$ cat config.mk
export PLATFORM = asap7
export DESIGN_NAME = tag_lookup_sequencer
export DESIGN_NICKNAME = d
export VERILOG_FILES = /design/src/rtl/tag_lookup_sequencer.sv
export SDC_FILE = /design/constraint.sdc
export NUM_CORES = 1
export LEC_CHECK = 0
export BUFFER_PORTS_ARGS = -buffer_cell BUFx2_ASAP7_75t_R
export CELL_PAD_IN_SITES_DETAIL_PLACEMENT = 1
export CELL_PAD_IN_SITES_GLOBAL_PLACEMENT = 1
export CORE_AREA = 1 1 14.8 10.9
export CORNER = TC
export CTS_BUF_LIST = BUFx16f_ASAP7_75t_R
export DETAILED_ROUTE_END_ITERATION = 10
export DIE_AREA = 0 0 15.8 11.9
export PLACE_DENSITY = 0.91
export SYNTH_ARGS = -nofsm -noshare
export SYNTH_HDL_FRONTEND = slang
export SYNTH_SLANG_ARGS = --single-unit
export TNS_END_PERCENT = 30
$ cat constraint.sdc
# times in ps, capacitances in fF
create_clock -name clock -period 780 [get_ports clock]
set_input_delay 156 -clock clock [delete_from_list [all_inputs] [get_ports clock]]
set_output_delay 156 -clock clock [all_outputs]
set_load 1 [all_outputs]
$ cat src/rtl/tag_lookup_sequencer.sv
// Sequential tag-lookup controller: scans the ways of one set through a single
// shared comparator, returns hit/miss over a ready/valid handshake, counts results.

module tag_comparator #(
  parameter int tagBits = 12
) (
  input  logic [tagBits-1:0] a,
  input  logic [tagBits-1:0] b,
  output logic               match
);
  assign match = (a == b);
endmodule

module tag_lookup_sequencer #(
  parameter int tagBits = 12,
  parameter int ways    = 8,
  parameter int wayBits = 3
) (
  input  logic               clock,
  input  logic               reset,
  input  logic               reqValid,
  output logic               reqReady,
  input  logic [tagBits-1:0] reqTag,
  output logic [wayBits-1:0] wayIndex,
  input  logic [tagBits-1:0] wayTag,
  input  logic               wayValid,
  output logic               respValid,
  input  logic               respReady,
  output logic               respHit,
  output logic [wayBits-1:0] respWay,
  output logic [31:0]        hitCount,
  output logic [31:0]        missCount
);

  typedef enum logic [1:0] {IDLE, SCAN, RESP} state_t;

  localparam logic [wayBits-1:0] LAST_WAY = wayBits'(ways - 1);

  state_t             state, state_nxt;
  logic [tagBits-1:0] tag_q, tag_nxt;
  logic [wayBits-1:0] way_cnt, way_nxt;
  logic               hit_q, hit_nxt;
  logic [wayBits-1:0] rway_q, rway_nxt;
  logic [31:0]        hit_cnt, miss_cnt;
  logic               tag_match, hit_now, last_way, resp_done;

  // One comparator, time-shared across the ways of the set.
  tag_comparator #(.tagBits(tagBits)) u_cmp (
    .a     (tag_q),
    .b     (wayTag),
    .match (tag_match)
  );

  assign hit_now   = (state == SCAN) && tag_match && wayValid;
  assign last_way  = (way_cnt == LAST_WAY);
  assign resp_done = (state == RESP) && respReady;

  always_ff @(posedge clock or posedge reset) begin
    if (reset) begin
      state   <= IDLE;
      tag_q   <= '0;
      way_cnt <= '0;
      hit_q   <= 1'b0;
      rway_q  <= '0;
    end else begin
      state   <= state_nxt;
      tag_q   <= tag_nxt;
      way_cnt <= way_nxt;
      hit_q   <= hit_nxt;
      rway_q  <= rway_nxt;
    end
  end

  always_comb begin
    state_nxt = state;
    tag_nxt   = tag_q;
    way_nxt   = way_cnt;
    hit_nxt   = hit_q;
    rway_nxt  = rway_q;
    case (state)
      IDLE: begin
        if (reqValid) begin
          tag_nxt   = reqTag;
          way_nxt   = '0;
          state_nxt = SCAN;
        end
      end
      SCAN: begin
        // First valid match wins, so lower-numbered duplicates take priority.
        if (hit_now) begin
          hit_nxt   = 1'b1;
          rway_nxt  = way_cnt;
          state_nxt = RESP;
        end else if (last_way) begin
          hit_nxt   = 1'b0;
          rway_nxt  = '0;
          state_nxt = RESP;
        end else begin
          way_nxt = way_cnt + 1'b1;
        end
      end
      RESP: begin
        if (respReady) state_nxt = IDLE;
      end
      default: state_nxt = IDLE;
    endcase
  end

  // Statistics advance only on a completed response handshake.
  always_ff @(posedge clock or posedge reset) begin
    if (reset) begin
      hit_cnt  <= '0;
      miss_cnt <= '0;
    end else if (resp_done) begin
      if (hit_q) hit_cnt  <= hit_cnt + 32'd1;
      else       miss_cnt <= miss_cnt + 32'd1;
    end
  end

  assign reqReady  = (state == IDLE);
  assign respValid = (state == RESP);
  assign wayIndex  = (state == SCAN) ? way_cnt : '0;
  assign respHit   = hit_q;
  assign respWay   = rway_q;
  assign hitCount  = hit_cnt;
  assign missCount = miss_cnt;

endmodule

# After elaboration in Yosys (flattened, before gate mapping)
# Index checks and enable logic that the tools add are counted.
[op_classes] n_addsub=3 mul=0 n_div=0 n_lt_le_gt_ge=0 eq_ne=9 n_shift=0 n_mux=14 bitwise=1 n_reduce_logical=12
[op_table] operator="adder 32 x 1 -> 32 bit, second input constant" n=2
[op_table] operator="two-way mux 3 bit" n=6
[op_table] operator="== test 12 bit" n=1
[op_table] operator="two-way mux 2 bit" n=4
[op_table] operator="AND reduction 2 bit" n=4
[op_table] operator="!= test 2 bit, second input constant" n=3
[op_table] operator="one-hot mux 2 bit (3 select lines)" n=1
[op_table] operator="one-hot mux 3 bit (2 select lines)" n=1
[op_table] operator="AND reduction 4 bit" n=1
[op_table] operator="nonzero test 2 bit" n=2
[op_table] operator="adder 3 x 1 -> 3 bit, second input constant" n=1
[op_table] operator="== test 3 bit, second input constant" n=1
[op_table] operator="logical AND 1 bit" n=3
[op_table] operator="!= test 3 bit, second input constant" n=1
[op_table] operator="AND reduction 3 bit" n=1
[op_table] operator="== test 2 x 1 -> 1 bit, second input constant" n=1
[op_table] operator="== test 2 bit, second input constant" n=1
[op_table] operator="logical NOT 2 bit" n=1
[op_table] operator="two-way mux 1 bit" n=2
[op_table] operator="!= test 2 x 1 -> 1 bit, second input constant" n=1
[op_table] operator="NOT 1 bit" n=1
[word_totals] ff_bits=85 latchBits=0 mem_bits_rw=0 romBits=0 in_bits=29 output_inout_bits=73 wordCells=46 mem_count=0

# Logic depth before layout (Yosys ltp)
# Gate-level depths: netlist of the first run.
[logic_depth] word_depth=5 mapped_depth=7 mapped_depth_nobuf=5

# By module
# Synthesis of the first run repeated with hierarchy kept, for this count alone.
[hier_totals] cells_unflattened=438 hier_area_um2=67.243
[by_module_without_submodules] mod="tag_lookup_sequencer" instances=1 cells_per_inst=422 area_each_um2=64.735 seq_area_each_um2=32.222
[by_module_without_submodules] mod="tag_comparator" instances=1 cells_per_inst=16 area_each_um2=2.508 seq_area_each_um2=0.000

# Worst setup path after synthesis of the first run
# Ideal clock, no wire load.
[synth_path] kind="input-to-reg" from="input port wayTag[9]" to="register way_cnt[0]" setup_ps=25.5 arrival_ps=366.5 required_ps=754.5 path_slack_ps=388.1 cell_stages=7 n_path_buf=2 path_cell_list="XNOR2x2 > OR5x1 > OR4x1 > BUFx3 > AO32x1 > BUFx2 > OAI21x1"
[synth_via] elab_chain_cells=5
[synth_rtl] item="start, declared" line_no="25" source="input logic [tagBits-1:0] wayTag,"
[synth_rtl] item="== test 12 bit" line_no="11" source="assign match = (a == b);"
[synth_rtl] item="logical AND 1 bit (2 in series)" line_no="54" source="assign hit_now = (state == SCAN) && tag_match && wayValid;"
[synth_rtl] item="!= test 2 bit (no source line)"
[synth_rtl] item="AND reduction 4 bit (no source line)"
[synth_rtl] item="end signal, assigned" line_no="68" source="way_cnt <= way_nxt;"
[synth_rtl] item="end, declared" line_no="41" source="logic [wayBits-1:0] way_cnt, way_nxt;"
# Every way passes these cells.
# A chain may end at the register's enable or synchronous reset.

# Worst setup path after layout of the first run
[layout_path] from="input port respReady" to="register miss_cnt[23], in the netlist missCount[23]"
[layout_via] elab_chain_cells=2
[layout_rtl] item="start, declared" line_no="28" source="input logic respReady,"
[layout_rtl] item="logical AND 1 bit" line_no="56" source="assign resp_done = (state == RESP) && respReady;"
[layout_rtl] item="AND reduction 2 bit (no source line)"
[layout_rtl] item="end signal, assigned" line_no="116" source="else miss_cnt <= miss_cnt + 32'd1;"
[layout_rtl] item="end, declared" line_no="44" source="logic [31:0] hit_cnt, miss_cnt;"
# Every way passes these cells.

==> results of run 1 <==
[cell families after synthesis]
| kind of cell | count (synthesis) | synth area share |
|---|---|---|
| compound gates | 29 | 0.0525 |
| xor+xnor | 70 | 0.180 |
| buf+inv | 88 | 0.0658 |
| flops | 85 | 0.514 |
| other cells | 1 | 0.000697 |
| simple gates | 123 | 0.187 |
[cells in the mapped netlist (all sizes together) (2+ instances only)]
library cell and instances:
INV 80, AOI21 2, OR4 20, OR5 20, OAI22 3, NOR2 11
AO22 2, BUF 8, XNOR2 70, OAI21 5, NAND2 15, OR2 8
AND3 6, OR3 34, OA21 14, DFFASRHQN 85, AND2 7
[final timing paths]
| path | depth (start not counted) | slack (ps) | to | from |
|---|---|---|---|---|
| setup / recovery | 6 | 381 | missCount[23] | respReady |
| min in group asynchronous | 2 | 153 | missCount[27] | reset |
| hold / removal | 1 | 58 | respWay[0] | respWay[0] |
| hold reg to reg | 1 | 58 | respWay[0] | respWay[0] |
| setup reg to reg | 5 | 407 | missCount[23] | missCount[4] |
| max in group asynchronous | 3 | 465 | tag_q[9] | reset |
[area by class of cell]
cell class,instances,area (sq um)
inverters,80,3.51
well taps,72,2.10
fillers,948,55.2
flip-flops and latches,85,32.2
tie cells,85,3.72
repair buffers,102,7.45
clock buffers,9,2.89
multi-input cells,222,26.3
clock inverters,6,0.394
[layer usage]
metal  global-route usage  share of wire
M2                  0.193           0.37
M3                  0.178           0.49
M4                 0.0351          0.094
M5                 0.0242          0.044
M6                      0              0
M7                      0              0
[through the flow]
stage                     cell area, sq um  hold WS (ps)
after floorplan                       66.4          55.8
after detailed placement              75.3          58.5
after global routing                  78.6          60.8
after CTS                             78.6          58.5
final                                 78.6          58.1
after global placement                75.3          58.3
[power groups by stage]
| stage | sequential, mW | clock, mW | combinational (mW) |
|---|---|---|---|
| finish | 0.164 | 0.133 | 0.111 |
| CTS | 0.164 | 0.134 | 0.112 |
| floorplan | 0.160 | 0 | 0.0896 |
| detailed placement | 0.166 | 0 | 0.111 |
| global route | 0.166 | 0.138 | 0.118 |
| global placement | 0.165 | 0 | 0.108 |
[sequential cells by signal (all words and copies together) (netlist names)]
register and flops:
state 2, missCount 32, tag_q 12, respWay 3, respHit 1, hitCount 32, way_cnt 3
==> impl_metrics.json, run 1 <==
{
  "grt_pass1_wl_microns": 2110,
  "async_flop_share": 1.00,
  "overflow": 0,
  "slowest_delay_ps": 80,
  "cts_max_level": 3,
  "hold_buffers": 0,
  "ys_ff_latch": 85,
  "instances_no_fill": 661,
  "crit_buf_inv": 2,
  "cp_common_cell": "OR5x1",
  "grt_usage": 0.0876,
  "yosys-top-cells-area": "DFFASRHQNx1 (51%), XNOR2x2 (17%), INVx1 (5.6%)",
  "grt_start_max_net_pins": 49,
  "cp-start-kind": "input pin",
  "die_x_microns": 15.8,
  "first_global_vias": 4270,
  "cts_tree": "built",
  "fmax_mhz": 2510,
  "cts_setup_buffers": 0,
  "utilization": 0.587,
  "combPwrFrac": 0.272,
  "syn_to_final_growth_pct": 25.3,
  "cts.sinks": 85,
  "num_rows": 36,
  "status": "complete, no violations",
  "maxSlewHeadroom": 0.304,
  "first_pass_iters": 2,
  "yosysTopAreaCell": "DFFASRHQNx1",
  "place_worst_setup_slack_ps": 338,
  "slowest_stage": "OR5x1",
  "avgRoutedWirePerCell_microns": 2.00,
  "synth_ff_type": "DFFASRHQNx1",
  "yosys_warnings": 1,
  "initial_core_util": 0.469,
  "cts_root_buf": "BUFx16f",
  "antenna_left": 0,
  "avgSynthCellArea_sq_um": 0.158,
  "placed_cells": 646,
  "drv_slew": 0,
  "setup_violations": 0,
  "via_per_inst": 6.53,
  "rsz0062_at_grt": "false",
  "vdd_ir_drop_max_uv": 1670,
  "power.density_nw_per_um2": 5200,
  "die_y_microns": 11.9,
  "syn_inst": 396,
  "cts_resized": 0,
  "clk_latency_ps": 49,
  "hold_class": "reg2reg",
  "nets": 614,
  "switching_share": 0.311,
  "synth-seq-area-share": 0.514,
  "worstPathCellList": "BUFx2 > INVx1 > OR5x1 > OR5x1 > OR5x1 > XNOR2x2",
  "ios": 102,
  "n_antenna_cell": 0,
  "path_clk_slew_ps": 14,
  "crit_required_ps": 806,
  "gp_congestion": 0.567,
  "cts_buffers": 9,
  "drc": 0,
  "totalWireLength_microns": 1320,
  "dieArea_sq_um": 188,
  "yosysTopAreaCellShare": 0.514,
  "crit_type": "in2reg",
  "skew_ps": 5.18,
  "final_cell_mix": "BUFx2 (101), DFFASRHQNx1 (85), TIEHIx1 (85)",
  "tightest_slew_ps": 223,
  "clkPwrFrac": 0.326,
  "finalHoldViolCount": 0,
  "wl_m2_microns": 492,
  "cts_buffer_depth": 2,
  "p_total_mw": 0.409,
  "internal-power_mw": 0.281,
  "post-route-min-period_ps": 399,
  "finalCritPeriodShare": 0.511,
  "syn-cell-area_sq_um": 62.7,
  "drive_gt1_frac": 0.360,
  "final_common_cell": "BUFx2",
  "fin_tns_setup_ps": 0,
  "drt_iter0_drc": 46,
  "crit_path_max_fanout": 11,
  "finalWorstSetupSlack_ps": 381,
  "vias": 4318,
  "arrival_ps": 425,
  "io_buffers": 101,
  "p_switching_mw": 0.127,
  "wl_m4_microns": 124,
  "pwr-share-seq": 0.402,
  "p_leak_nw": 50.2,
  "synthDistinctLibCells": 25,
  "wl_m3_microns": 646,
  "hpwl_microns": 1040,
  "cap_violations": 0,
  "core_area_sq_um": 134,
  "crit_family": "simple AND/OR/NAND/NOR gates",
  "endpoint_kind": "register"
}
(Power assumes the default switching activity.)
==> inputs of run 2 (changes only) <==
- CORE_AREA: 1 1 14.8 10.9 -> 1 1 15.3 11.2
- DIE_AREA: 0 0 15.8 11.9 -> 0 0 16.3 12.2
- PLACE_DENSITY: 0.91 -> 0.87
- clock period: 780 -> 380 ps (I/O delays scaled with it)
==> run 2 against run 1 <==
Net effect: count of clock-buffer cells in the layout unchanged; sequential share of layout area decreased by 0.42 points; first-iteration DRC count increased by 120%; worst hold slack got worse by 11 ps; final cell count increased by 1.5%; setup slack got worse by 360 ps; global-route usage decreased by 0.19 points; register-to-register slack got worse by 380 ps; die area increased by 5.8%; non-clock buffer count increased by 8; critical path type is now reg2reg.
==> impl_metrics.json, run 2 (synthesized netlist as in run 1, its figures left out) <==
{
  "status": "complete, no violations",
  "slowest_stage": "OR5x1",
  "vdd_ir_drop_max_uv": 3450,
  "io_buffers": 101,
  "skew_ps": 4.47,
  "antenna_left": 0,
  "cap_violations": 0,
  "ios": 102,
  "hold_class": "in2async",
  "core_area_sq_um": 142,
  "holdWs_ps": 47.1,
  "power.density_nw_per_um2": 10700,
  "clk_latency_ps": 50,
  "placed_cells": 656,
  "cts_max_level": 3,
  "post-route-min-period_ps": 358,
  "avgRoutedWirePerCell_microns": 2.00,
  "maxSlewHeadroom": 0.668,
  "ff2ff_path_depth": 5,
  "n_antenna_cell": 0,
  "grt_usage": 0.0857,
  "drt_iter0_drc": 102,
  "rr_endpoint": "hitCount[27]",
  "cts_buffers": 9,
  "syn_to_final_growth_pct": 26.6,
  "worstPathCellList": "OR3x1 > OR4x1 > OR5x1 > OR5x1 > XNOR2x2",
  "grt_start_max_net_pins": 40,
  "fmax_mhz": 2800,
  "rrSetupSlack_ps": 22,
  "hold_buffers": 0,
  "fin_area_sq_um": 79.4,
  "path_clk_slew_ps": 14,
  "drv_slew": 0,
  "cts_root_buf": "BUFx16f",
  "p_leak_nw": 51.7,
  "crit_required_ps": 409,
  "crit_family": "simple AND/OR/NAND/NOR gates",
  "totalWireLength_microns": 1340,
  "tightest_slew_ps": 106,
  "drive_gt1_frac": 0.367,
  "crit_buf_inv": 0,
  "grt_pass1_wl_microns": 2190,
  "first_global_vias": 4357,
  "vias": 4373,
  "hpwl_microns": 1050,
  "finalHoldViolCount": 0,
  "slowest_delay_ps": 86,
  "cts.sinks": 85,
  "cts_setup_buffers": 0,
  "die_x_microns": 16.3,
  "final_common_cell": "BUFx2",
  "die_y_microns": 12.2,
  "num_rows": 37,
  "fin_tns_setup_ps": 0,
  "crit_type": "reg2reg",
  "cp_common_cell": "OR5x1",
  "nets": 622,
  "cp-start-kind": "register",
  "first_pass_iters": 3,
  "dpl_cell_area_sq_um": 76.2,
  "cts_resized": 0,
  "via_per_inst": 6.52,
  "utilization": 0.558,
  "cts_buffer_depth": 2,
  "rsz0062_at_grt": "false",
  "crit_path_max_fanout": 13,
  "arrival_ps": 387,
  "r2r-start": "hitCount[6]",
  "final_cell_mix": "BUFx2 (101), DFFASRHQNx1 (85), TIEHIx1 (85)",
  "fill_cells": 964,
  "instances_no_fill": 671,
  "dieArea_sq_um": 199,
  "setup_violations": 0,
  "finalCritPeriodShare": 0.941,
  "initial_core_util": 0.440,
  "drc": 0,
  "cts_tree": "built",
  "endpoint_kind": "register",
  "overflow": 0,
  "gp_congestion": 0.564
}
run 2: layout make-up:
cell class	instances	area [sq um]	share of cell area
well taps	74	2.16	0.0272
flip-flops and latches	85	32.2	0.406
clock buffers	9	2.89	0.0363
inverters	80	3.51	0.0442
tie cells	85	3.72	0.0468
repair buffers	110	8.21	0.103
multi-input cells	222	26.3	0.331
clock inverters	6	0.394	0.00496
run 2: how the worst max path moves through the flow:
| stage | start | end | depth (start not counted) |
|---|---|---|---|
| 2_1_floorplan | hitCount[14] | hitCount[28] | 5 |
| 3_3_place_gp | respReady | hitCount[27] | 6 |
| 3_5_place_dp | respReady | hitCount[27] | 6 |
| 4_1_cts | hitCount[6] | hitCount[27] | 5 |
| 5_1_grt | hitCount[6] | hitCount[27] | 5 |
| 6_report | hitCount[6] | hitCount[27] | 5 |
run 2: per-stage QoR:
stage / power (mW) / worst slack (ps)
floorplan: 0.512 / 53.4
global placement: 0.566 / 29.0
detailed placement: 0.573 / 23.4
CTS: 0.850 / 24.9
global route: 0.876 / 14.2
finish: 0.847 / 22.3
run 2: layer usage:
layer  GRT usage  wire, microns  vias up
M6             0              0        0
M2         0.192            507     2482
M4        0.0351            117       67
M5        0.0224             52        0
M3         0.172            663      238
M1             -              -     1586
M7             0              0        -
run 2: power breakdown:
group          internal, mW  leakage (nW)  switching (mW)
clock                 0.167          4.99           0.110
sequential            0.285          15.2          0.0488
combinational         0.129          31.6           0.106
total                 0.581          51.7           0.265
==> inputs of run 3 (changes only) <==
- SETUP_SLACK_MARGIN: default -> 50.0
==> run 3 against run 2 <==
Net effect: die area stayed put; setup slack better by 29 ps; critical endpoint is now hitCount[28]; final cell count up 4.3%; count of clock-buffer cells in the layout stayed put.
==> impl_metrics.json, run 3 (synthesized netlist as in run 1, its figures left out) <==
{
  "overflow": 0,
  "drc": 0,
  "antenna_left": 0,
  "cts.sinks": 85,
  "fin_area_sq_um": 82.1,
  "first_pass_iters": 3,
  "setup_violations": 0,
  "p_leak_nw": 55.9,
  "fill_cells": 974,
  "io_buffers": 101,
  "ff_latch_area_sq_um": 32.2,
  "crit_path_max_fanout": 5,
  "rsz0062_at_grt": "true",
  "cp-start-kind": "register",
  "arrival_ps": 358,
  "instances_no_fill": 700,
  "vdd_ir_drop_max_uv": 3570,
  "crit_type": "reg2reg",
  "core_area_sq_um": 142,
  "n_antenna_cell": 0,
  "final_cell_mix": "BUFx2 (101), DFFASRHQNx1 (85), TIEHIx1 (85)",
  "placed_cells": 656,
  "ff2ff_path_depth": 5,
  "die_x_microns": 16.3,
  "status": "complete, no violations",
  "cap_violations": 0,
  "rr_endpoint": "hitCount[28]",
  "power.density_nw_per_um2": 10500,
  "drv_slew": 0,
  "cts_buffers": 9,
  "die_y_microns": 12.2,
  "skew_ps": 4.48,
  "via_per_inst": 6.56,
  "grt_usage": 0.0926,
  "hpwl_microns": 1050,
  "post-route-min-period_ps": 329,
  "initial_core_util": 0.440,
  "path_clk_slew_ps": 13,
  "fmax_mhz": 3040,
  "endpoint_kind": "register",
  "ios": 102,
  "fin_tns_setup_ps": 0,
  "gp_congestion": 0.564,
  "grt_start_max_net_pins": 40,
  "vias": 4594,
  "finalHoldViolCount": 0,
  "cts_buffer_depth": 2,
  "r2r-start": "hitCount[12]",
  "drt_iter0_drc": 113,
  "dpl_cell_area_sq_um": 76.2,
  "nets": 651,
  "totalWireLength_microns": 1470,
  "finalWorstSetupSlack_ps": 51.4,
  "maxSlewHeadroom": 0.659,
  "rrSetupSlack_ps": 51,
  "cts_root_buf": "BUFx16f",
  "clk_latency_ps": 49,
  "grt_pass1_wl_microns": 2350,
  "crit_required_ps": 409,
  "cts_max_level": 3,
  "avgRoutedWirePerCell_microns": 2.10,
  "num_rows": 37,
  "final_common_cell": "BUFx2",
  "dieArea_sq_um": 199,
  "finalCritPeriodShare": 0.865,
  "tightest_slew_ps": 109,
  "first_global_vias": 4541,
  "cts_tree": "built",
  "drive_gt1_frac": 0.399,
  "place_worst_setup_slack_ps": 23.4,
  "hold_buffers": 0,
  "syn_to_final_growth_pct": 30.9,
  "multi_input_area_sq_um": 26.5,
  "hold_class": "in2async"
}
==> run 3: cell type report <==
class | count | area share
clock inverter | 6 | 0.00479
multi-input combinational | 223 | 0.323
tie | 85 | 0.0453
sequential | 85 | 0.392
inverter | 80 | 0.0428
tap | 74 | 0.0263
timing repair buffer | 138 | 0.131
clock buffer | 9 | 0.0352
==> run 3: timing repair <==
item | 4_1_cts | 5_1_grt
endpoints found under the setup margin | 24 | 13
cloned | 1 | 0
pin swaps | 5 | 8
resized for setup | 2 | 1
hold endpoints to repair | 0 | 0
setup buffers | 18 | 10
==> run 3: worst max-delay path by stage <==
| stage | startpoint | endpoint | slack, ps | depth (start not counted) |
|---|---|---|---|---|
| 2_1_floorplan | hitCount[14] | hitCount[28] | 53 | 5 |
| 3_3_place_gp | respReady | hitCount[27] | 29 | 6 |
| 3_5_place_dp | respReady | hitCount[27] | 23 | 6 |
| 4_1_cts | hitCount[12] | hitCount[28] | 50 | 5 |
| 5_1_grt | hitCount[12] | hitCount[28] | 47 | 5 |
| 6_report | hitCount[12] | hitCount[28] | 51 | 5 |
==> run 3: report_power, final <==
part	internal (mW)	switching [mW]
logic	0.141	0.116
registers	0.285	0.0449
clock network	0.167	0.110
total	0.594	0.271
==> run 3: through the flow <==
step | power [mW] | util | hold WS (ps)
6_report | 0.865 | 0.576 | 49.5
5_1_grt | 0.894 | 0.576 | 49.2
3_3_place_gp | 0.566 | 0.535 | 58.0
3_5_place_dp | 0.573 | 0.535 | 58.3
2_1_floorplan | 0.512 | - | 55.8
4_1_cts | 0.860 | 0.570 | 49.6
==> run 3: per-layer routing <==
layer,share of wire,wire [microns],GRT usage
M7,0,0,0
M6,0,0,0
M5,0.035,52,0.0218
M4,0.092,135,0.0366
M3,0.51,757,0.195
M2,0.36,527,0.199
==> run 3: worst max-delay path, cell delays in order, from the launching register on <==
cell and delay (ps):
DFFASRHQNx1 62, OR5x1 52, OR5x1 48, OR5x1 63, OR5x1 52, XNOR2x2 31
